This design was run with modified .lib files in place of the original ASAP7 PDK's. Gate delays, capacitances and power were changed (see the excerpt below), so these are not the results of the original ASAP7. The PDK's .lef, .gds and wire RC files are unchanged.

**src/rtl/spi_pkg.sv**
```systemverilog
// Shared types and constants for the mode-0 SPI master.
// The latency helper gives the start-accept to done distance in clk cycles.
package spi_pkg;

  localparam int DEF_DATA_W = 8;

  typedef enum logic [2:0] {
    IDLE  = 3'd0,
    SETUP = 3'd1,
    HIGH  = 3'd2,
    LOW   = 3'd3,
    GAP   = 3'd4
  } spi_state_e;

  function automatic int xfer_latency(input int clk_div, input int data_w);
    return 1 + clk_div * (1 + 2 * data_w);
  endfunction

endpackage

```
**src/rtl/spi_clk_div.sv**
```systemverilog
// Half-period timer: counts CLK_DIV cycles while enabled and flags the last one.
// Cleared whenever the FSM changes state so every phase starts from zero.
module spi_clk_div #(
  parameter int CLK_DIV = 2
) (
  input  logic clk,
  input  logic reset_n,
  input  logic en,
  input  logic clr,
  output logic tick
);

  localparam int CW = (CLK_DIV > 1) ? $clog2(CLK_DIV) : 1;
  localparam logic [CW-1:0] LAST = CW'(CLK_DIV - 1);

  logic [CW-1:0] cnt;

  always_ff @(posedge clk) begin
    if (!reset_n || clr || !en) begin
      cnt <= '0;
    end else if (cnt == LAST) begin
      cnt <= '0;
    end else begin
      cnt <= cnt + 1'b1;
    end
  end

  assign tick = en && (cnt == LAST);

endmodule

```
**src/rtl/spi_master.sv**
```systemverilog
// Mode-0 SPI master: shifts tx_data out MSB-first on MOSI while capturing MISO.
// Handshake: start is accepted only in IDLE (busy=0); done pulses once with rx_data valid.
module spi_master
  import spi_pkg::*;
#(
  parameter int DATA_W  = DEF_DATA_W,
  parameter int CLK_DIV = 2
) (
  input  logic              clk,
  input  logic              reset_n,
  input  logic              start,
  input  logic [DATA_W-1:0] tx_data,
  output logic [DATA_W-1:0] rx_data,
  output logic              busy,
  output logic              done,
  output logic              SCLK,
  output logic              CS,
  output logic              MOSI,
  input  logic              MISO,
  output spi_state_e        dbg_state
);

  localparam int CNT_W = $clog2(DATA_W + 1);
  localparam logic [CNT_W-1:0] LAST_BIT = CNT_W'(DATA_W);

  spi_state_e state_q, state_d;

  logic              tick;
  logic              div_en;
  logic              div_clr;
  logic [CNT_W-1:0]  bit_cnt_q, bit_cnt_d;
  logic [DATA_W-1:0] tx_sr_q, tx_sr_d;
  logic [DATA_W-1:0] rx_sr_q, rx_sr_d;
  logic [DATA_W-1:0] rx_data_d;
  logic [DATA_W-1:0] tx_shifted;
  logic [DATA_W-1:0] rx_shifted;
  logic              sclk_d, cs_d, mosi_d, busy_d, done_d;

  assign div_en     = (state_q != IDLE);
  assign div_clr    = (state_d != state_q);
  assign tx_shifted = tx_sr_q << 1;
  assign rx_shifted = (rx_sr_q << 1) | DATA_W'(MISO);
  assign dbg_state  = state_q;

  spi_clk_div #(
    .CLK_DIV(CLK_DIV)
  ) u_clk_div (
    .clk     (clk),
    .reset_n (reset_n),
    .en      (div_en),
    .clr     (div_clr),
    .tick    (tick)
  );

  always_ff @(posedge clk) begin
    if (!reset_n) begin
      state_q <= IDLE;
    end else begin
      state_q <= state_d;
    end
  end

  // The trailing LOW phase after the last fall keeps CS low for one more half period.
  always_comb begin
    state_d = state_q;
    unique case (state_q)
      IDLE:    if (start) state_d = SETUP;
      SETUP:   if (tick)  state_d = HIGH;
      HIGH:    if (tick)  state_d = LOW;
      LOW:     if (tick)  state_d = (bit_cnt_q == LAST_BIT) ? GAP : HIGH;
      GAP:     if (tick)  state_d = IDLE;
      default:            state_d = IDLE;
    endcase
  end

  always_comb begin
    sclk_d    = SCLK;
    cs_d      = CS;
    mosi_d    = MOSI;
    busy_d    = busy;
    done_d    = 1'b0;
    rx_data_d = rx_data;
    tx_sr_d   = tx_sr_q;
    rx_sr_d   = rx_sr_q;
    bit_cnt_d = bit_cnt_q;
    unique case (state_q)
      IDLE: begin
        if (start) begin
          tx_sr_d   = tx_data;
          rx_sr_d   = '0;
          bit_cnt_d = '0;
          cs_d      = 1'b0;
          mosi_d    = tx_data[DATA_W-1];
          sclk_d    = 1'b0;
          busy_d    = 1'b1;
        end
      end
      SETUP: begin
        if (tick) begin
          sclk_d  = 1'b1;
          rx_sr_d = rx_shifted;
        end
      end
      HIGH: begin
        if (tick) begin
          sclk_d    = 1'b0;
          bit_cnt_d = bit_cnt_q + 1'b1;
          tx_sr_d   = tx_shifted;
          mosi_d    = tx_shifted[DATA_W-1];
        end
      end
      LOW: begin
        if (tick) begin
          if (bit_cnt_q == LAST_BIT) begin
            cs_d      = 1'b1;
            mosi_d    = 1'b0;
            rx_data_d = rx_sr_q;
            done_d    = 1'b1;
          end else begin
            sclk_d  = 1'b1;
            rx_sr_d = rx_shifted;
          end
        end
      end
      GAP: begin
        if (tick) busy_d = 1'b0;
      end
      default: ;
    endcase
  end

  always_ff @(posedge clk) begin
    if (!reset_n) begin
      SCLK      <= 1'b0;
      CS        <= 1'b1;
      MOSI      <= 1'b0;
      busy      <= 1'b0;
      done      <= 1'b0;
      rx_data   <= '0;
      tx_sr_q   <= '0;
      rx_sr_q   <= '0;
      bit_cnt_q <= '0;
    end else begin
      SCLK      <= sclk_d;
      CS        <= cs_d;
      MOSI      <= mosi_d;
      busy      <= busy_d;
      done      <= done_d;
      rx_data   <= rx_data_d;
      tx_sr_q   <= tx_sr_d;
      rx_sr_q   <= rx_sr_d;
      bit_cnt_q <= bit_cnt_d;
    end
  end

endmodule

```
**config.mk**
```make
export PLATFORM = asap7
export DESIGN_NAME = spi_master
export DESIGN_NICKNAME = d
export VERILOG_FILES = /design/src/rtl/spi_pkg.sv /design/src/rtl/spi_clk_div.sv /design/src/rtl/spi_master.sv
export SDC_FILE = /design/constraint.sdc
export NUM_CORES = 1
export LEC_CHECK = 0
export ABC_AREA = 0
export BUFFER_PORTS_ARGS = -buffer_cell BUFx3_ASAP7_75t_R
export CAP_MARGIN = 20
export CORE_MARGIN = 1
export CORE_UTILIZATION = 61
export CORNER = TC
export DETAILED_ROUTE_END_ITERATION = 6
export PLACE_DENSITY = 0.88
export SLEW_MARGIN = 10
export SYNTH_ARGS = -nofsm -noshare
export SYNTH_HDL_FRONTEND = slang
export SYNTH_HIERARCHICAL = 1
export SYNTH_MINIMUM_KEEP_SIZE = 0
export SYNTH_SLANG_ARGS = --single-unit
export TC_NLDM_LIB_FILES = /design/modified/asap7sc7p5t_AO_RVT_TT_nldm_211120.lib /design/modified/asap7sc7p5t_INVBUF_RVT_TT_nldm_220122.lib /design/modified/asap7sc7p5t_OA_RVT_TT_nldm_211120.lib /design/modified/asap7sc7p5t_SIMPLE_RVT_TT_nldm_211120.lib /design/modified/asap7sc7p5t_SEQ_RVT_TT_nldm_220123.lib
```
**constraint.sdc**
```tcl
# times in ps, capacitances in fF
create_clock -name clk -period 440 [get_ports clk]
set_input_delay 66 -clock clk [delete_from_list [all_inputs] [get_ports clk]]
set_output_delay 66 -clock clk [all_outputs]
set_load 1 [all_outputs]
```
**asap7_excerpts/config.mk**
```make
# Excerpt of asap7/config.mk
# The design's config.mk overrides what is set with ?=.
export DONT_USE_CELLS          = *x1p*_ASAP7* *xp*_ASAP7*
export DONT_USE_CELLS          += SDF* ICG*
export PLACE_DENSITY ?= 0.60
export MIN_ROUTING_LAYER       ?= M2
export MIN_CLK_ROUTING_LAYER   ?= M4
export MAX_ROUTING_LAYER       ?= M7
```
**asap7_excerpts/tech.lef**
```lef
# Excerpt of asap7/lef/asap7_tech_1x_201209.lef
LAYER M2
  TYPE ROUTING ;
  DIRECTION HORIZONTAL ;
  WIDTH 0.018 ;
  PITCH 0.045 0.036 ;
END M2
LAYER M3
  TYPE ROUTING ;
  DIRECTION VERTICAL ;
  PITCH 0.036 ;
  WIDTH 0.018 ;
END M3
LAYER M4
  TYPE ROUTING ;
  DIRECTION HORIZONTAL ;
  PITCH 0.048 ;
  WIDTH 0.024 ;
END M4
LAYER M5
  TYPE ROUTING ;
  DIRECTION VERTICAL ;
  PITCH 0.048 ;
  WIDTH 0.024 ;
END M5
LAYER M6
  TYPE ROUTING ;
  DIRECTION HORIZONTAL ;
  PITCH 0.064 ;
  WIDTH 0.032 ;
END M6
LAYER M7
  TYPE ROUTING ;
  DIRECTION VERTICAL ;
  PITCH 0.064 ;
  WIDTH 0.032 ;
  TYPE ROUTING ;
  DIRECTION VERTICAL ;
END M7
# Excerpt of asap7/lef/asap7sc7p5t_28_R_1x_220121a.lef
SITE asap7sc7p5t
  CLASS CORE ;
  SIZE 0.054 BY 0.270 ;
END asap7sc7p5t
```
**asap7_excerpts/setRC.tcl**
```tcl
# Excerpt of asap7/setRC.tcl
# Resistance in kohm and capacitance in fF, per um of wire. Final timing uses extracted values instead.
set_layer_rc -layer M2 -resistance 4.62311E-02 -capacitance 1.84542E-01
set_layer_rc -layer M3 -resistance 3.63251E-02 -capacitance 1.53955E-01
set_layer_rc -layer M4 -resistance 2.03083E-02 -capacitance 1.89434E-01
set_layer_rc -layer M5 -resistance 1.93005E-02 -capacitance 1.71593E-01
set_layer_rc -layer M6 -resistance 1.18619E-02 -capacitance 1.76146E-01
set_layer_rc -layer M7 -resistance 1.25311E-02 -capacitance 1.47030E-01
set_wire_rc -signal -resistance 3.23151E-02 -capacitance 1.73323E-01
set_wire_rc -clock -resistance 5.13971E-02 -capacitance 1.44549E-01
```
**asap7_excerpts/modified/cells.lib**
```liberty
/* modified .lib (not the original values) */
/* Excerpt of the modified library that the flow read. It holds, for a selection of cell families,
   the type with the most total area after synthesis (run 1). Some cells of the worst setup path
   after synthesis (run 1) are included. Some of that path's arcs have their delay table, with only
   the index points near the path's slews and loads. Of an arc's conditions, only those that set its
   delay on the path are kept. Further tables are examples, with their first few index points only.
   Units and nominal conditions, the same in each file, are given once. Everything else is left out.
   */
/* /design/modified/asap7sc7p5t_AO_RVT_TT_nldm_211120.lib (modified) */
library (asap7sc7p5t_AO_RVT_TT_nldm_211120) {
  delay_model : table_lookup;
  capacitive_load_unit (1,ff);
  leakage_power_unit : "1pW";
  time_unit : "1ps";
  voltage_unit : "1V";
  nom_voltage : 0.7;
  lu_table_template (delay_template_7x7_x1) {
    variable_1 : input_net_transition;
    variable_2 : total_output_net_capacitance;
  }
  cell (AO21x1_ASAP7_75t_R) {
    area : 0.08748;
    leakage_power () {
      value : 72.7998;
    }
    pin (Y) {
      direction : output;
      function : "(A1 * A2) + (B)";
      max_capacitance : 46.08;
      timing () {
        related_pin : "A2";
        timing_sense : positive_unate;
        timing_type : combinational;
        cell_rise (delay_template_7x7_x1) {
          index_1 ("20, 40");
          index_2 ("2.88, 5.76, 11.52");
          values ( \
            "24.4306, 33.6319, 51.8588", \
            "27.8322, 37.096, 55.3344" \
          );
        }
      }
    }
    pin (A1) {
      direction : input;
      capacitance : 0.483742;
    }
    pin (A2) {
      direction : input;
      capacitance : 0.495917;
    }
    pin (B) {
      direction : input;
      capacitance : 0.496541;
    }
  }
}
/* /design/modified/asap7sc7p5t_INVBUF_RVT_TT_nldm_220122.lib (modified) */
library (asap7sc7p5t_INVBUF_RVT_TT_nldm_211120) {
  lu_table_template (delay_template_7x7_x1) {
    variable_1 : input_net_transition;
    variable_2 : total_output_net_capacitance;
  }
  cell (BUFx2_ASAP7_75t_R) {
    area : 0.0729;
    leakage_power () {
      value : 95.4982;
    }
    pin (Y) {
      direction : output;
      function : "A";
      max_capacitance : 92.16;
      timing () {
        related_pin : "A";
        timing_sense : positive_unate;
        timing_type : combinational;
        cell_fall (delay_template_7x7_x1) {
          index_1 ("20, 40, 80");
          index_2 ("1.44, 2.88, 5.76, 11.52");
          values ( \
            "22.8809, 25.7463, 30.7349, 40.1244", \
            "29.0604, 32.0847, 37.1575, 46.4865", \
            "37.5846, 40.8429, 46.1768, 55.6065" \
          );
        }
      }
    }
    pin (A) {
      direction : input;
      capacitance : 0.390024;
    }
  }
  cell (INVx1_ASAP7_75t_R) {
    area : 0.04374;
    leakage_power () {
      value : 40.4155;
    }
    pin (Y) {
      direction : output;
      function : "!A";
      max_capacitance : 46.08;
      timing () {
        related_pin : "A";
        timing_sense : negative_unate;
        timing_type : combinational;
        cell_rise (delay_template_7x7_x1) {
          index_1 ("5, 10, 20");
          index_2 ("0.72, 1.44");
          values ( \
            "6.07829, 8.6603", \
            "7.65544, 10.222", \
            "10.202, 13.4364" \
          );
        }
      }
    }
    pin (A) {
      direction : input;
      capacitance : 0.452547;
    }
  }
}
/* /design/modified/asap7sc7p5t_OA_RVT_TT_nldm_211120.lib (modified) */
library (asap7sc7p5t_OA_RVT_TT_nldm_211120) {
  lu_table_template (delay_template_7x7_x1) {
    variable_1 : input_net_transition;
    variable_2 : total_output_net_capacitance;
  }
  power_lut_template (power_template_7x7_x1) {
    variable_1 : input_transition_time;
    variable_2 : total_output_net_capacitance;
  }
  cell (OA211x2_ASAP7_75t_R) {
    area : 0.11664;
    leakage_power () {
      value : 104.574;
    }
    pin (Y) {
      direction : output;
      function : "(A1 * B * C) + (A2 * B * C)";
      max_capacitance : 92.16;
      timing () {
        related_pin : "B";
        timing_sense : positive_unate;
        timing_type : combinational;
        when : "(A1 * !A2 * C)";
        cell_rise (delay_template_7x7_x1) {
          index_1 ("10, 20");
          index_2 ("1.44, 2.88, 5.76");
          values ( \
            "35.4811, 40.7, 49.4222", \
            "38.4948, 43.7112, 52.4248" \
          );
        }
      }
      internal_power () {
        related_pin : "C";
        when : "(!A1 * A2 * B)";
        rise_power (power_template_7x7_x1) {
          index_1 ("5, 10");
          index_2 ("1.44, 2.88, 5.76");
          values ( \
            "0.142312, 0.146986, 0.152959", \
            "0.140821, 0.145601, 0.151984" \
          );
        }
      }
    }
    pin (A1) {
      direction : input;
      capacitance : 0.483211;
    }
    pin (A2) {
      direction : input;
      capacitance : 0.511739;
    }
    pin (B) {
      direction : input;
      capacitance : 0.389874;
    }
    pin (C) {
      direction : input;
      capacitance : 0.400409;
    }
  }
}
/* /design/modified/asap7sc7p5t_SIMPLE_RVT_TT_nldm_211120.lib (modified) */
library (asap7sc7p5t_SIMPLE_RVT_TT_nldm_211120) {
  lu_table_template (delay_template_7x7_x1) {
    variable_1 : input_net_transition;
    variable_2 : total_output_net_capacitance;
  }
  power_lut_template (power_template_7x7_x1) {
    variable_1 : input_transition_time;
    variable_2 : total_output_net_capacitance;
  }
  cell (AND2x2_ASAP7_75t_R) {
    area : 0.08748;
    pin (Y) {
      direction : output;
      function : "(A * B)";
      max_capacitance : 92.16;
      timing () {
        related_pin : "B";
        timing_sense : positive_unate;
        timing_type : combinational;
        cell_rise (delay_template_7x7_x1) {
          index_1 ("5, 10, 20");
          index_2 ("1.44, 2.88");
          values ( \
            "13.3773, 15.8698", \
            "14.519, 17.0067", \
            "16.6222, 19.0915" \
          );
        }
      }
    }
    pin (A) {
      direction : input;
      capacitance : 0.401161;
    }
    pin (B) {
      direction : input;
      capacitance : 0.436847;
    }
  }
  cell (AND3x1_ASAP7_75t_R) {
    area : 0.08748;
    leakage_power () {
      value : 40.304;
    }
    pin (Y) {
      direction : output;
      function : "(A * B * C)";
      max_capacitance : 46.08;
    }
    pin (A) {
      direction : input;
      capacitance : 0.489497;
    }
    pin (B) {
      direction : input;
      capacitance : 0.459002;
    }
    pin (C) {
      direction : input;
      capacitance : 0.458401;
    }
  }
  cell (NAND2x1_ASAP7_75t_R) {
    area : 0.08748;
    leakage_power () {
      value : 46.5301;
    }
    pin (Y) {
      direction : output;
      function : "(!A) + (!B)";
      max_capacitance : 46.08;
      timing () {
        related_pin : "A";
        timing_sense : negative_unate;
        timing_type : combinational;
        cell_rise (delay_template_7x7_x1) {
          index_1 ("20, 40");
          index_2 ("0.72, 1.44");
          values ( \
            "16.2232, 19.3171", \
            "21.9714, 26.0799" \
          );
        }
      }
      internal_power () {
        related_pin : "B";
        rise_power (power_template_7x7_x1) {
          index_1 ("5, 10, 20");
          index_2 ("0.72, 1.44, 2.88");
          values ( \
            "0.153177, 0.15927, 0.164205", \
            "0.147151, 0.151925, 0.157447", \
            "0.14119, 0.144822, 0.150324" \
          );
        }
      }
    }
    pin (A) {
      direction : input;
      capacitance : 0.722834;
    }
    pin (B) {
      direction : input;
      capacitance : 0.722942;
    }
  }
  cell (NOR2x1_ASAP7_75t_R) {
    area : 0.08748;
    leakage_power () {
      value : 37.7489;
    }
    pin (Y) {
      direction : output;
      function : "(!A * !B)";
      max_capacitance : 46.08;
      timing () {
        related_pin : "A";
        timing_sense : negative_unate;
        timing_type : combinational;
        cell_rise (delay_template_7x7_x1) {
          index_1 ("5, 10");
          index_2 ("0.72, 1.44");
          values ( \
            "8.83134, 11.501", \
            "10.2621, 12.9529" \
          );
        }
      }
    }
    pin (A) {
      direction : input;
      capacitance : 0.741006;
    }
    pin (B) {
      direction : input;
      capacitance : 0.752713;
    }
  }
  cell (OR2x2_ASAP7_75t_R) {
    area : 0.08748;
    leakage_power () {
      value : 55.5688;
    }
    pin (Y) {
      direction : output;
      function : "(A) + (B)";
      max_capacitance : 92.16;
      timing () {
        related_pin : "A";
        timing_sense : positive_unate;
        timing_type : combinational;
        cell_rise (delay_template_7x7_x1) {
          index_1 ("5, 10");
          index_2 ("1.44, 2.88");
          values ( \
            "17.9425, 21.2142", \
            "19.6533, 22.9404" \
          );
        }
      }
    }
    pin (A) {
      direction : input;
      capacitance : 0.450978;
    }
    pin (B) {
      direction : input;
      capacitance : 0.46348;
    }
  }
}
/* /design/modified/asap7sc7p5t_SEQ_RVT_TT_nldm_220123.lib (modified) */
library (asap7sc7p5t_SEQ_RVT_TT_nldm_220123) {
  lu_table_template (delay_template_7x7) {
    variable_1 : input_net_transition;
    variable_2 : total_output_net_capacitance;
  }
  power_lut_template (passive_power_template_7x1) {
    variable_1 : input_transition_time;
  }
  cell (DFFHQNx1_ASAP7_75t_R) {
    area : 0.2916;
    leakage_power () {
      value : 174.6;
    }
    pin (QN) {
      direction : output;
      function : "IQN";
      max_capacitance : 46.08;
      timing () {
        related_pin : "CLK";
        timing_sense : non_unate;
        timing_type : rising_edge;
        cell_fall (delay_template_7x7) {
          index_1 ("5, 10");
          index_2 ("0.72, 1.44, 2.88, 5.76");
          values ( \
            "48.5743, 54.1731, 63.071, 76.3672", \
            "50.4348, 56.0322, 64.9309, 78.2275" \
          );
        }
      }
    }
    pin (CLK) {
      direction : input;
      capacitance : 0.379789;
      internal_power () {
        when : "(!D * !QN)";
        fall_power (passive_power_template_7x1) {
          index_1 ("5, 10");
          values ( \
            "0.332825, 0.330835" \
          );
        }
      }
    }
    pin (D) {
      direction : input;
      capacitance : 0.447058;
    }
    ff (IQN,IQNN) {
      clocked_on : "CLK";
      next_state : "!D";
    }
  }
}
```
Results with the modified .lib:
* Yosys cells after proc, flatten, opt, wreduce, memory -nomap -nowiden
Index checks and enable logic that the tools add are counted.
** Cells by class
- $add $sub $neg :: 2
- Eq/ne operators :: 13
- Muxes and demuxes :: 35
- Bitwise logic cells :: 1
- Reduce and logical (&&, ||, !) cells :: 22
** Operators with widths (count)
- 8-bit two-way mux :: 4
- 8-bit case mux with 3 select lines :: 1
- 3-bit two-way mux :: 6
- 3-bit case mux with 5 select lines :: 1
- 7-bit two-way mux :: 2
- 2-bit inequality test (second input constant) :: 7
- 7-bit case mux with 2 select lines :: 1
- 1-bit two-way mux :: 13
- 3-bit AND reduction :: 4
- 5-bit AND reduction :: 2
- 3-bit nonzero test :: 3
- 4-bit two-way mux :: 2
- 8-bit by 1-bit OR with 8-bit output :: 1
- 4-bit case mux with 2 select lines :: 1
- 3-bit by 2-bit equality test with 1-bit output (second input constant) :: 2
- 6-bit AND reduction :: 1
- 2-bit nonzero test :: 3
- 4-bit by 1-bit adder with 4-bit output (second input constant) :: 1
- 4-bit equality test (second input constant) :: 1
- 1-bit case mux with 2 select lines :: 2
- 1-bit case mux with 4 select lines :: 1
- 4-bit AND reduction :: 1
- 4-bit nonzero test :: 1
- 3-bit by 1-bit equality test with 1-bit output (second input constant) :: 1
- other kinds (9) :: 11
** Word-level totals
- Register bits after elaboration :: 36
- Output and inout port bits :: 16
- Logic and storage cells :: 84

* Depth between registers and ports, before layout
Gate-level depths: netlist (run 1).
- Depth in word-level cells :: 8
- Gate-level depth with buffers :: 9
- Gate-level depth less buffers :: 7

* Cells and area by module
The synthesis (run 1) kept the hierarchy.
** By module, submodules not included
- spi_master :: instances 1, cells each 202, area an instance 24.859 um^2
- spi_clk_div :: instances 1, cells each 5, area an instance 0.598 um^2

* Worst setup path after synthesis (run 1)
OpenSTA, ideal clock, no wires.
- Path kind :: reg-to-reg
- Start :: register state_q[2], in the netlist dbg_state[2]
- End :: register tx_sr_q[5]
- Arrival :: 277.2 ps
- Data required time :: 418.1 ps
- Path slack :: 140.9 ps
- Stages on the path, launching flop included :: 10
- Period minus slack after synthesis :: 299.1 ps
- Cells stage by stage :: DFFHQNx1 BUFx2 NAND2x1 AND2x2 BUFx2 AO21x1 NAND2x1 BUFx2 NAND2x1 OA211x2
** Between the ends
- Longest elaborated chain between the ends :: 4
- Elaborated cells on any way between the ends :: 9
- Those cells by class :: 3 x eq/ne; 1 x mux; 5 x reduce/logical
** Ends and longest elaborated chain
- start, declared :: line spi_master.sv:26 : spi_state_e state_q, state_d;
- start signal, assigned :: line spi_master.sv:59 : state_q <= state_d;
- 3-bit nonzero test :: line spi_master.sv:39 : assign div_en = (state_q != IDLE);
- via div_en :: line spi_master.sv:29 : logic div_en;
- 1-bit logical AND :: line spi_clk_div.sv:28 : assign tick = en && (cnt == LAST);
- via tick :: line spi_master.sv:28 : logic tick;
- 2-bit inequality test (no source line)
- 3-bit AND reduction (no source line)
- end signal, assigned :: line spi_master.sv:150 : tx_sr_q <= tx_sr_d;
- end, declared :: line spi_master.sv:32 : logic [DATA_W-1:0] tx_sr_q, tx_sr_d;
The timed path passes the listed nets, and every way through them passes these cells.
A chain may end at the register's enable or synchronous reset.

* Worst setup path after layout (run 1)
- Start :: register state_q[0], in the netlist dbg_state[0]
- End :: register CS
** Between the ends
- Longest elaborated chain between the ends :: 4
- Elaborated cells on any way between the ends :: 10
- Those cells by class :: 4 x eq/ne; 1 x mux; 5 x reduce/logical
** Ends and longest elaborated chain
- 3-bit nonzero test :: line spi_master.sv:39
- via div_en :: line spi_master.sv:29
- 1-bit logical AND :: line spi_clk_div.sv:28
- via tick :: line spi_master.sv:28
- 2-bit inequality test (no source line)
- 4-bit AND reduction (no source line)
- end signal, assigned :: line spi_master.sv:145 : CS <= cs_d;
- end, declared :: line spi_master.sv:17 : output logic CS,
The timed path passes the listed nets, and every way through them passes these cells.

* The excerpt's cells in the synthesized netlist (run 1)
** Instances and area
- DFFHQNx1 :: count 36, area 10.498 um^2
- OA211x2 :: count 20, area 2.333 um^2
- NAND2x1 :: count 22, area 1.925 um^2
- INVx1 :: count 30, area 1.312 um^2
- AND3x1 :: count 13, area 1.137 um^2
- AND2x2 :: count 10, area 0.875 um^2
- BUFx2 :: count 10, area 0.729 um^2
- NOR2x1 :: count 8, area 0.700 um^2
- AO21x1 :: count 7, area 0.612 um^2
- OR2x2 :: count 5, area 0.437 um^2
- other types (14) :: count 46, area 4.899 um^2
- total :: count 207, area 25.457 um^2

* Cell delays on the worst setup path before layout (run 1)
OpenSTA, ideal clock, no wires.
** Launch
- Path kind :: reg-to-reg
- Clock arrival at the launching flip-flop :: 0.0 ps
** Arcs
- DFFHQNx1 :: arc CLK->QN, transitions rise->fall, slew at the input 0.0 ps, fanout 4, load capacitance 1.72 fF, cell delay 54.0 ps, arrival at the output 54.0 ps
- BUFx2 :: arc A->Y, transitions fall->fall, slew at the input 28.7 ps, fanout 10, load capacitance 4.98 fF, cell delay 32.2 ps, arrival at the output 86.2 ps
- NAND2x1 :: arc A->Y, transitions fall->rise, slew at the input 20.6 ps, fanout 2, load capacitance 0.91 fF, cell delay 17.2 ps, arrival at the output 103.4 ps
- AND2x2 :: arc B->Y, transitions rise->rise, slew at the input 17.8 ps, fanout 2, load capacitance 0.84 fF, cell delay 15.1 ps, arrival at the output 118.5 ps
- BUFx2 :: arc A->Y, transitions rise->rise, slew at the input 6.5 ps, fanout 10, load capacitance 4.86 fF, cell delay 24.2 ps, arrival at the output 142.7 ps
- AO21x1 :: arc A2->Y, transitions rise->rise, slew at the input 24.1 ps, fanout 5, load capacitance 3.20 fF, cell delay 26.1 ps, arrival at the output 168.9 ps
- NAND2x1 :: arc A->Y, transitions rise->fall, slew at the input 25.6 ps, fanout 9, load capacitance 5.31 fF, cell delay 26.7 ps, arrival at the output 195.5 ps
- BUFx2 :: arc A->Y, transitions fall->fall, slew at the input 37.9 ps, fanout 10, load capacitance 5.24 fF, cell delay 35.6 ps, arrival at the output 231.1 ps
- NAND2x1 :: arc B->Y, transitions fall->rise, slew at the input 21.6 ps, fanout 1, load capacitance 0.39 fF, cell delay 12.4 ps, arrival at the output 243.5 ps
- OA211x2 :: arc B->Y, transitions rise->rise, slew at the input 16.1 ps, fanout 1, load capacitance 0.45 fF, cell delay 33.7 ps, arrival at the output 277.2 ps
** End of the path
- Arrival :: 277.2 ps
- Data required time :: 418.1 ps
- Path slack :: 140.9 ps

Results with the modified .lib:
==> impl_results.md, run 1 <==
* Warnings, synthesis at 33
* Post-synth top area share at 0.412
* IO Count at 28
* Most used flip-flop cell after synthesis: DFFHQNx1
* Hold buffers post-CTS at 0
* Non-Filler Instances at between 200 and 300
* Setup violations, final at 0
* Post-synthesis register bit count at 36
* Leakage at approximately 18 nW
* Worst setup SP type: flip-flop
* Slowest cell on the critical path: OR5x1
* Total gr overflow at 0
* H-tree depth at 2
* Critical path cell sequence: AND2x2, NAND2x1, AND2x2, INVx1, OR5x1, OA211x2, INVx2
* Largest area contributor in the synthesized netlist: DFFHQNx1
* Antenna cells at 0
* Worst Setup End Kind: flip-flop
* Die span in y at between 8 and 9 um
* CTS tree: built
* Routing usage on M2 at 0.169
* Initial Util at 0.638
* Distinct cells, synth at 24
* Unrepaired setup endpoints after global routing: no
* Seq/Total Area, Yosys at 0.412
* Final wirelength at about 410 um
* Vias in the first global route at approximately 1,600
* FF/Latch Area at around 10 um2
* GR Util All Layers at 0.0755
* Worst skew pair latency at about 47 ps
* Reg clk slew, reported paths at around 28 ps
* Inserted Clock Buffers at 5
* Post-DP HPWL at between 200 and 300 um
* Hold Crit Class: input port to flip-flop
* Layout cell share with drive strength beyond 1 at 0.417
* CP max stage delay at approximately 86 ps
* # Post-CTS Setup Buffers at 0
* Synthesized Nets at between 200 and 250
* Worst Path Max Fanout at 17
* Power Density at around 4100 nW/um2
* Site row count at 23
* ANT nets after route at 0
* Crit path required time at between 400 and 500 ps
* GR Layer Usage M4 at 0.0366
* Final Skew at about 3.8 ps
* Post-placement cell count at between 200 and 300
* Total number of vias at ~1,800
* DRC at 0
* Synthesized area at ~25 um2
* Arrival time at the worst endpoint at 367 ps
* Filler cells at around 210
* Die width at 8.46 um
* Die area at 71.6 um2
* Setup_tns at 0 ps
* GP Congestion at slightly below 0.5
* Max IR drop VDD at between 1500 and 2000 uV
* Largest net degree at the start of global routing at 37
* Area contributors post-synth: DFFHQNx1 (41%), OA211x2 (9.2%), OA21x2 (7.6%), NAND2x1 (7.6%), INVx1 (5.2%)
* Commonest non-fill, non-tap cells in the layout: DFFHQNx1 (36), INVx1 (30), BUFx3 (28), NAND2x1 (22), OA211x2 (20)
* Final worst path period share at 0.755
* # port buffers at 27
* Reg2Reg Setup Slack at between 100 and 150 ps
* Post-synthesis cell count at roughly 210
* Area of the multi-input gates at 12.2 um2
* Drt initial violations at 54
* Global-route wire length before repair at 674 um
* Grt peak-use layer: M2
* First-pass DRT Iterations at 2
* Clk buf depth at 2
* Most common cell after layout, fill and taps aside: DFFHQNx1
* Status: completed
* Nets at about 240
* Post_cts resized at 0
* Least-Margin Pin Slew at between 100 and 150 ps
* Fin. max-slew vios at 0
* Kind of critical path: flip-flop to flip-flop
* Min Tclk post-route at 332 ps
* Vias per inst at roughly 6.5
* Root buffer cell: BUFx2
* Avg Cell Area, Syn at ~0.12 um2
* Max-Cap Viols at 0
* Async S/R FF share, synth at 0
* Core area at between 30 and 40 um2
* Syn-to-layout area delta at 12.4%
* Fmax at approximately 3000 MHz
* M3 usage at 0.138
* Hold Fails Final Rpt at 0
* Cell mode on critical path: AND2x2
* Slew margin rel. at 0.601
* Clk sinks at 36
* WL/cell at 1.48 um
## routing by layer
metal	wire length, um	vias to the layer above
M3	193	103
M5	15	0
M1	-	734
M2	161	937
M7	0	-
M6	0	0
M4	38	19
## logic make-up (layout without fill, tap and decap cells)
| logic type | count (synthesis) | after routing | share of synthesized area |
|---|---|---|---|
| AOI/OAI and AO/OA | 55 | 55 | 0.235 |
| buffers and inverters | 47 | 70 | 0.108 |
| DFF | 36 | 36 | 0.412 |
| and+or+nand+nor | 69 | 69 | 0.245 |
## worst max-delay path, delay by kind of cell (launching register included)
kind | cells | cell delay, ps
AO/OA/AOI/OAI | 1 | 79
buffers and inverters | 2 | 21
flip-flops | 1 | 71
AND/OR/NAND/NOR | 4 | 148
## synth_stat cells, types with 2 or more instances
cell type  number
NOR2x1          8
AO21x1          7
OA211x2        20
AND4x1          4
OR3x1           2
BUFx2          10
OR2x2           5
OAI21x1         6
AND5x1          2
OA21x2         19
INVx1          30
DFFHQNx1       36
AND2x2         10
INVx2           5
AND3x1         13
NAND2x1        22
## sequential cells by signal (all words and copies together) (netlist names)
name	cells
CS	1
MOSI	1
SCLK	1
bit_cnt_q	4
busy	1
dbg_state	3
done	1
rx_data	8
rx_sr_q	8
tx_sr_q	7
u_clk_div/cnt	1
## through the flow
step	utilization	hold slack, ps	total power, W	area (um2)	worst slack [ps]
2_1_floorplan	-	48.9	0.0000764	25.5	141
3_3_place_gp	0.704	50.1	0.0000804	28.1	119
3_5_place_dp	0.704	50.4	0.0000807	28.1	112
4_1_cts	0.717	49.6	0.000116	28.6	109
5_1_grt	0.717	48.6	0.000120	28.6	97.1
6_report	0.717	49.2	0.000116	28.6	108
## final cells by class
cell class	instances	share of cell area
Inverter	35	0.0560
Clock buffer	6	0.0153
Sequential cell	36	0.367
Clock inverter	1	0.00255
Timing Repair Buffer	28	0.0856
Tap cell	46	0.0469
Multi-Input combinational cell	124	0.427
## worst paths after layout
kind,startpoint,to,cells past startpoint
worst max register to register,dbg_state[0]$_SDFF_PN0_,CS$_SDFFE_PN1P_,7
worst min-delay path,reset_n,dbg_state[0]$_SDFF_PN0_,2
worst max-delay path,dbg_state[0]$_SDFF_PN0_,CS$_SDFFE_PN1P_,7
worst min register to register,u_clk_div/cnt$_SDFF_PP0_,u_clk_div/cnt$_SDFF_PP0_,1
## where the power goes
group	internal, W	total, W	leakage [nW]	switching, W
combinational	0.00000896	0.0000191	11.3	0.0000101
sequential	0.0000576	0.0000594	6.05	0.00000174
clock	0.0000114	0.0000376	0.347	0.0000262
total	0.0000780	0.000116	17.7	0.0000381
Power figures use the tool's default switching activity.
==> inputs of run 2 (changes only) <==
- ABC_AREA: 0 -> 1
- CORE_UTILIZATION: 61 -> 59
- PLACE_DENSITY: 0.88 -> 0.85
- clock period: 440 -> 310 ps (I/O delays scaled with it)
Results with the modified .lib:
==> run 2 against run 1 <==
  * Clock power is 53% higher
  * Combinational power rose to 3.1 times the previous value
  * Register-to-register slack worse by 95 ps
  * Clock-buffer cell count unchanged
  * Sequential share of layout area is 7.2 points lower
  * Die area increased by 22%
  * Fmax up 12%
  * Synthesized cell count rose by 31%
  * Largest cell class unchanged
  * Highest routed layer unchanged
==> impl_results.md, run 2 <==
* Vias per inst at 6.16 (was 6.50)
* CP max stage delay at 73 ps (was 86 ps)
* Clock Power Share at 0.282 (was 0.324)
* Fmax at 3370 MHz (was 3010 MHz)
* # Post-CTS Setup Buffers at 0 (unchanged)
* First-pass DRT Iterations at 3 (was 2)
* Fin. max-slew vios at 0 (unchanged)
* Reg clk slew, reported paths at 30 ps (was 28 ps)
* Commonest non-fill, non-tap cells in the layout: INVx1 (62), AOI21x1 (49), DFFHQNx1 (36), BUFx3 (33), AND3x1 (29) (was DFFHQNx1 (36), INVx1 (30), BUFx3 (28), NAND2x1 (22), OA211x2 (20))
* Largest net degree at the start of global routing at 21 (was 37)
* Most used flip-flop cell after synthesis: DFFHQNx1 (unchanged)
* Place WS at 8.04 ps (was 112 ps)
* Syn-to-layout area delta at 11.6% (was 12.4%)
* Avg Cell Area, Syn at 0.117 um2 (was 0.123 um2)
* H-tree depth at 2 (unchanged)
* Hold Crit Class: input port to flip-flop (unchanged)
* CTS tree: built (unchanged)
* Arrival time at the worst endpoint at 333 ps (was 367 ps)
* GR Util All Layers at 0.0743 (was 0.0755)
* Die area at 87.6 um2 (was 71.6 um2)
* Total number of vias at 2,155 (was 1,793)
* Most common cell in the netlist: INVx1 (was DFFHQNx1)
* Seq/Total Area, Yosys at 0.329 (was 0.412)
* WL/cell at 1.42 um (was 1.48 um)
* Sequential share of power at 0.426 (was 0.512)
* Biggest regs: rx_data (8), rx_sr_q (8), tx_sr_q (7) (unchanged)
* DRC at 0 (unchanged)
* Hold endpoint: SCLK$_SDFFE_PN0P_ (was dbg_state[0]$_SDFF_PN0_)
* Max IR drop VDD at 1860 uV (was 1590 uV)
* Antenna cells at 0 (unchanged)
* Site row count at 26 (was 23)
* Launch point of the worst reg-to-reg path: dbg_state[2]$_SDFF_PN0_ (was dbg_state[0]$_SDFF_PN0_)
* Inserted Clock Buffers at 5 (unchanged)
* Leakage at 20.0 nW (was 17.7 nW)
* Hold path cells at 2 (unchanged)
* Max-Cap Viols at 0 (unchanged)
* Least-Margin Pin Slew at 83.6 ps (was 128 ps)
* Clk buf depth at 2 (unchanged)
* Largest area contributor in the synthesized netlist: DFFHQNx1 (unchanged)
* Post-synth top area share at 0.329 (was 0.412)
* Worst skew pair latency at 47 ps (about the same)
* Slew margin rel. at 0.739 (was 0.601)
* Core area at 51.2 um2 (was 39.9 um2)
* R2R cell count at 12 (was 7)
* Crit path required time at 346 ps (was 475 ps)
* Kind of critical path: flip-flop to flip-flop (unchanged)
* Root buffer cell: BUFx2 (unchanged)
* Distinct cells, synth at 27 (was 24)
* Hold Fails Final Rpt at 0 (unchanged)
* Power Density at 5710 nW/um2 (was 4060 nW/um2)
* Nets at 309 (was 242)
* Final Skew at 4.26 ps (was 3.82 ps)
* # port buffers at 27 (unchanged)
* Area contributors post-synth: DFFHQNx1 (33%), AOI21x1 (18%), INVx1 (8.6%), AND3x1 (7.9%), AOI211x1 (4.4%) (was DFFHQNx1 (41%), OA211x2 (9.2%), OA21x2 (7.6%), NAND2x1 (7.6%), INVx1 (5.2%))
* Comb power frac at 0.291 (was 0.164)
* Post-DP HPWL at 367 um (was 281 um)
* Status: completed (unchanged)
* GP Congestion at 0.552 (was 0.480)
* Switching Share at 0.380 (was 0.328)
* Setup violations, final at 0 (unchanged)
* Sw power at 0.0000773 W (was 0.0000381 W)
* Synthesized Nets at 284 (was 219)
* Worst setup SP type: flip-flop (unchanged)
* Most common cell after layout, fill and taps aside: INVx1 (was DFFHQNx1)
* Final wirelength at 497 um (was 409 um)
* Clk sinks at 36 (unchanged)
* Final total power at 0.000204 W (was 0.000116 W)
* Post-route core utilization at 0.697 (was 0.717)
* Total gr overflow at 0 (unchanged)
* Warnings, synthesis at 33 (unchanged)
* ANT nets after route at 0 (unchanged)
* Final worst path period share at 0.958 (was 0.755)
* Hold_sp: reset_n (unchanged)
* Global-route wire length before repair at 857 um (was 674 um)
* Async S/R FF share, synth at 0 (unchanged)
* Vias in the first global route at 1,991 (was 1,571)
* Unrepaired setup endpoints after global routing: no (unchanged)
* Slowest cell on the critical path: DFFHQNx1 (was OR5x1)
* Hold WS at 6.26 ps (was 49.2 ps)
* Post-synthesis cell count at 272 (was 207)
* Layout cell share with drive strength beyond 1 at 0.255 (was 0.417)
* Final worst slack at 13.0 ps (was 108 ps)
* Reg-to-Reg End: tx_sr_q[4]$_SDFFE_PN0P_ (was CS$_SDFFE_PN1P_)
* Die span in y at 9.36 um (was 8.46 um)
* Worst Path Max Fanout at 20 (was 17)
* IO Count at 28 (unchanged)
* Synthesized area at 31.9 um2 (was 25.5 um2)
* Post-synthesis register bit count at 36 (unchanged)
* Pint at 0.000126 W (was 0.0000780 W)
* Synth top cells by count: INVx1 (63), AOI21x1 (49), DFFHQNx1 (36) (was DFFHQNx1 (36), INVx1 (30), NAND2x1 (22))
* Min Tclk post-route at 297 ps (was 332 ps)
* Die width at 9.36 um (was 8.46 um)
* Initial Util at 0.624 (was 0.638)
* Reg2Reg Setup Slack at 13 ps (was 108 ps)
* Setup_tns at 0 ps (unchanged)
* Hold buffers post-CTS at 0 (unchanged)
* Worst Setup End Kind: flip-flop (unchanged)
* Drt initial violations at 26 (was 54)
* Critical path cell sequence: INVx6, OR3x1, INVx1, NOR2x1, INVx2, AND3x1, NOR2x2, AOI21x1, BUFx6f, NOR2x1, INVx1, AND2x4 (was AND2x2, NAND2x1, AND2x2, INVx1, OR5x1, OA211x2, INVx2)
-- run 2: changes by cell type after synthesis, sizes merged, moves of 6 or more --
cell    change
NOR2        +9
OA21       -18
AOI21      +48
OA211      -20
AND3       +17
AOI211      +8
NAND2       -9
OAI21       -6
INV        +36
-- run 2: worst max-delay path by stage --
stage                     cells past startpoint  slack (ps)                  endpoint                    start
after floorplan                              15           6  u_clk_div/cnt$_SDFF_PP0_  dbg_state[0]$_SDFF_PN0_
after CTS                                    12           4   tx_sr_q[4]$_SDFFE_PN0P_  dbg_state[2]$_SDFF_PN0_
after global placement                       12          16   tx_sr_q[2]$_SDFFE_PN0P_  dbg_state[2]$_SDFF_PN0_
after detailed placement                     12           8   tx_sr_q[4]$_SDFFE_PN0P_  dbg_state[2]$_SDFF_PN0_
after global routing                         12           3   tx_sr_q[4]$_SDFFE_PN0P_  dbg_state[2]$_SDFF_PN0_
final                                        12          13   tx_sr_q[4]$_SDFFE_PN0P_  dbg_state[2]$_SDFF_PN0_
-- run 2: power by group through the flow --
stage                     registers [W]  clock network, W  logic (W)
after global placement        0.0000902                 0  0.0000579
after floorplan               0.0000898                 0  0.0000516
after detailed placement      0.0000903                 0  0.0000586
after global routing          0.0000871         0.0000617  0.0000625
final                         0.0000868         0.0000575  0.0000593
after CTS                     0.0000869         0.0000580  0.0000591
-- run 2: per-stage QoR --
step	instances	instance area, um2
2_1_floorplan	272	31.9
3_3_place_gp	342	35.0
3_5_place_dp	342	35.0
4_1_cts	350	35.6
5_1_grt	350	35.6
6_report	350	35.6
-- run 2: cell families (layout without fill, tap and decap cells) --
group | count (synthesis) | in the layout | share of synthesized area
simple gates | 85 | 85 | 0.276
buf+inv | 87 | 113 | 0.149
flops | 36 | 36 | 0.329
compound gates | 64 | 64 | 0.246
-- run 2: layout make-up --
type / instances / area (um2)
Clock inverter: 2 / 0.160
Fill cell: 285 / 15.5
Timing Repair Buffer: 34 / 3.03
Inverter: 71 / 3.32
Multi-Input combinational cell: 149 / 16.7
Clock buffer: 6 / 0.437
Tap cell: 52 / 1.52
Sequential cell: 36 / 10.5
-- run 2: timing repair --
| action | in CTS | in global routing |
|---|---|---|
| gates resized for setup | 1 | 3 |
| pin swaps | 0 | 0 |
| endpoints found under the setup margin | 7 | 8 |
-- run 2: critical path, delay by kind of cell (launching register included) --
kind,cells,cell delay (ps)
compound gates,1,13
buf+inv,5,80
simple gates,6,114
flops,1,73
-- run 2: routing by layer --
layer	vias up	global-route usage	wire length, um	part of all wire
M1	897	-	-	-
M2	1138	0.170	203	0.41
M3	100	0.143	236	0.47
M4	20	0.0267	42	0.085
M5	0	0.0215	15	0.030
M6	0	0	0	0
M7	-	0	0	0
==> inputs of run 3 (changes only) <==
- CELL_PAD_IN_SITES_DETAIL_PLACEMENT: not set -> 1
- CELL_PAD_IN_SITES_GLOBAL_PLACEMENT: not set -> 1
- CORE_ASPECT_RATIO: not set -> 0.5
- CORE_UTILIZATION: 59 -> 46
Results with the modified .lib:
==> run 3 against run 2 <==
  * Critical path depth did not move
  * Global-route usage fell by 0.34 points
  * Clock power is 21% higher
  * Combinational power up 1%
  * Clock skew shrank 1.8 ps
  * Non-clock buffer count decreased by 1
  * Critical path type unchanged
  * Critical endpoint is now tx_sr_q[2]$_SDFFE_PN0P_
  * Highest routed layer unchanged
  * Routed wire length up 12%
==> impl_results.md, run 3 (synthesis gave the netlist of run 2 again) <==
* Status: completed (unchanged)
* Antenna cells at 0 (unchanged)
* Power Density at 6110 nW/um2 (was 5710 nW/um2)
* Reg clk slew, reported paths at 19 ps (was 30 ps)
* Buffers & Inverters on Critical Path at 5 (unchanged)
* Cell family with most CP delay: simple AND/OR/NAND/NOR gates (unchanged)
* Commonest non-fill, non-tap cells in the layout: INVx1 (62), AOI21x1 (49), DFFHQNx1 (36), BUFx3 (31), AND3x1 (29) (was INVx1 (62), AOI21x1 (49), DFFHQNx1 (36), BUFx3 (33), AND3x1 (29))
* Least-Margin Pin Slew at 133 ps (was 83.6 ps)
* Hold WS at 6.20 ps (was 6.26 ps)
* Site row count at 21 (was 26)
* R2R cell count at 12 (unchanged)
* Slew margin rel. at 0.584 (was 0.739)
* Root buffer cell: BUFx4 (was BUFx2)
* Crit path required time at 352 ps (was 346 ps)
* Setup_tns at 0 ps (unchanged)
* Max IR drop VDD at 1950 uV (was 1860 uV)
* Clk buf depth at 2 (unchanged)
* Post-placement cell count at 331 (was 342)
* Post-DP HPWL at 419 um (was 367 um)
* Kind of critical path: flip-flop to flip-flop (unchanged)
* Total number of vias at 2,103 (was 2,155)
* CTS tree: built (unchanged)
* Setup violations, final at 0 (unchanged)
* M4 wire len at 27 um (was 42 um)
* GR Util All Layers at 0.0709 (was 0.0743)
* Vias per inst at 6.20 (was 6.16)
* Fin. max-slew vios at 0 (unchanged)
* Non-Filler Instances at 339 (was 350)
* Arrival time at the worst endpoint at 337 ps (was 333 ps)
* Unrepaired setup endpoints after global routing: no (unchanged)
* Die width at 13.8 um (was 9.36 um)
* Layout cell share with drive strength beyond 1 at 0.253 (was 0.255)
* # port buffers at 27 (unchanged)
* DR WL M3 at 289 um (was 236 um)
* Hold Fails Final Rpt at 0 (unchanged)
* Total gr overflow at 0 (unchanged)
* Worst Setup End Kind: flip-flop (unchanged)
* Post-route core utilization at 0.534 (was 0.697)
* CP Depth at 12 (unchanged)
* Core area at 66.4 um2 (was 51.2 um2)
* ANT nets after route at 0 (unchanged)
* Final Skew at 2.41 ps (was 4.26 ps)
* Syn-to-layout area delta at 11.1% (was 11.6%)
* Most common cell after layout, fill and taps aside: INVx1 (unchanged)
* Nets at 308 (was 309)
* Worst skew pair latency at 51 ps (was 47 ps)
* Leakage at 20.2 nW (was 20.0 nW)
* Critical path cell sequence: INVx6, OR3x1, INVx1, NOR2x1, INVx2, AND3x1, NOR2x2, AOI21x1, BUFx6f, NOR2x1, INVx1, AND2x4 (unchanged)
* Fmax at 3390 MHz (was 3370 MHz)
* Max-Cap Viols at 0 (unchanged)
* IO Count at 28 (unchanged)
* Worst setup SP type: flip-flop (unchanged)
* Initial Util at 0.481 (was 0.624)
* Largest net degree at the start of global routing at 21 (unchanged)
* CP max stage delay at 70 ps (was 73 ps)
* Wl on M2 at 221 um (was 203 um)
* Hold Crit Class: input port to flip-flop (unchanged)
* Min Tclk post-route at 295 ps (was 297 ps)
* Hold buffers post-CTS at 0 (unchanged)
* Global-route wire length before repair at 976 um (was 857 um)
* Inserted Clock Buffers at 5 (unchanged)
* Biggest regs: rx_data (8), rx_sr_q (8), tx_sr_q (7) (unchanged)
* Slowest cell on the critical path: DFFHQNx1 (unchanged)
* Die area at 109 um2 (was 87.6 um2)
* Hold path cells at 2 (unchanged)
* Final wirelength at 558 um (was 497 um)
* DRC at 0 (unchanged)
* GP Congestion at 0.528 (was 0.552)
* Worst Path Max Fanout at 20 (unchanged)
* Drt initial violations at 58 (was 26)
* Vias in the first global route at 2,250 (was 1,991)
* WL/cell at 1.65 um (was 1.42 um)
* Clk sinks at 36 (unchanged)
* First-pass DRT Iterations at 3 (unchanged)
* Final worst path period share at 0.950 (was 0.958)
* Die span in y at 7.89 um (was 9.36 um)
* H-tree depth at 2 (unchanged)
run 3: cell types whose count changed in the layout (fill, tap and decap cells not counted), sizes merged:
cell / delta
BUF: -1
run 3: stage by stage:
step	total power, W	worst slack (ps)	cell area [um2]
final	0.000217	15.4	35.5
after global routing	0.000227	6.84	35.5
after CTS	0.000219	7.07	35.5
after detailed placement	0.000150	3.85	34.7
after global placement	0.000149	13.7	34.7
after floorplan	0.000141	5.75	31.9
run 3: worst register-to-register path, stage delays in order, from the launching register on:
cell	delay [ps]
DFFHQNx1	70
INVx6	14
OR3x1	37
INVx1	11
NOR2x1	19
INVx2	17
AND3x1	21
NOR2x2	14
AOI21x1	14
BUFx6f	28
NOR2x1	20
INVx1	10
AND2x4	13
run 3: cell type report:
cell class	instances	area, um2
Clock buffer	6	0.627
Sequential cell	36	10.5
Fill cell	488	30.9
Clock inverter	2	0.146
Timing Repair Buffer	33	3.00
Tap cell	42	1.22
Inverter	71	3.32
Multi-Input combinational cell	149	16.7
run 3: worst paths after layout:
path                            from                 endpoint  slack [ps]
min                          reset_n        SCLK$_SDFFE_PN0P_           6
max          dbg_state[2]$_SDFF_PN0_  tx_sr_q[2]$_SDFFE_PN0P_          15
min reg2reg  rx_data[5]$_SDFFE_PN0P_  rx_data[5]$_SDFFE_PN0P_          55
max reg2reg  dbg_state[2]$_SDFF_PN0_  tx_sr_q[2]$_SDFFE_PN0P_          15
run 3: per-layer routing:
metal,vias up,share of wire,GRT usage
M6,0,0,0
M3,52,0.52,0.156
M2,1132,0.40,0.138
M5,0,0.034,0.0269
M4,24,0.048,0.0236
M7,-,0,0
M1,895,-,-
run 3: power breakdown:
| group | internal, W | total, W | switching (W) |
|---|---|---|---|
| Clock | 0.0000290 | 0.0000697 | 0.0000407 |
| Sequential | 0.0000849 | 0.0000873 | 0.00000245 |
| Combinational | 0.0000247 | 0.0000600 | 0.0000352 |
run 3: repair_timing:
action,CTS,global route
setup buffers,0,0
resized for setup,1,3
setup endpoints to repair,1,8
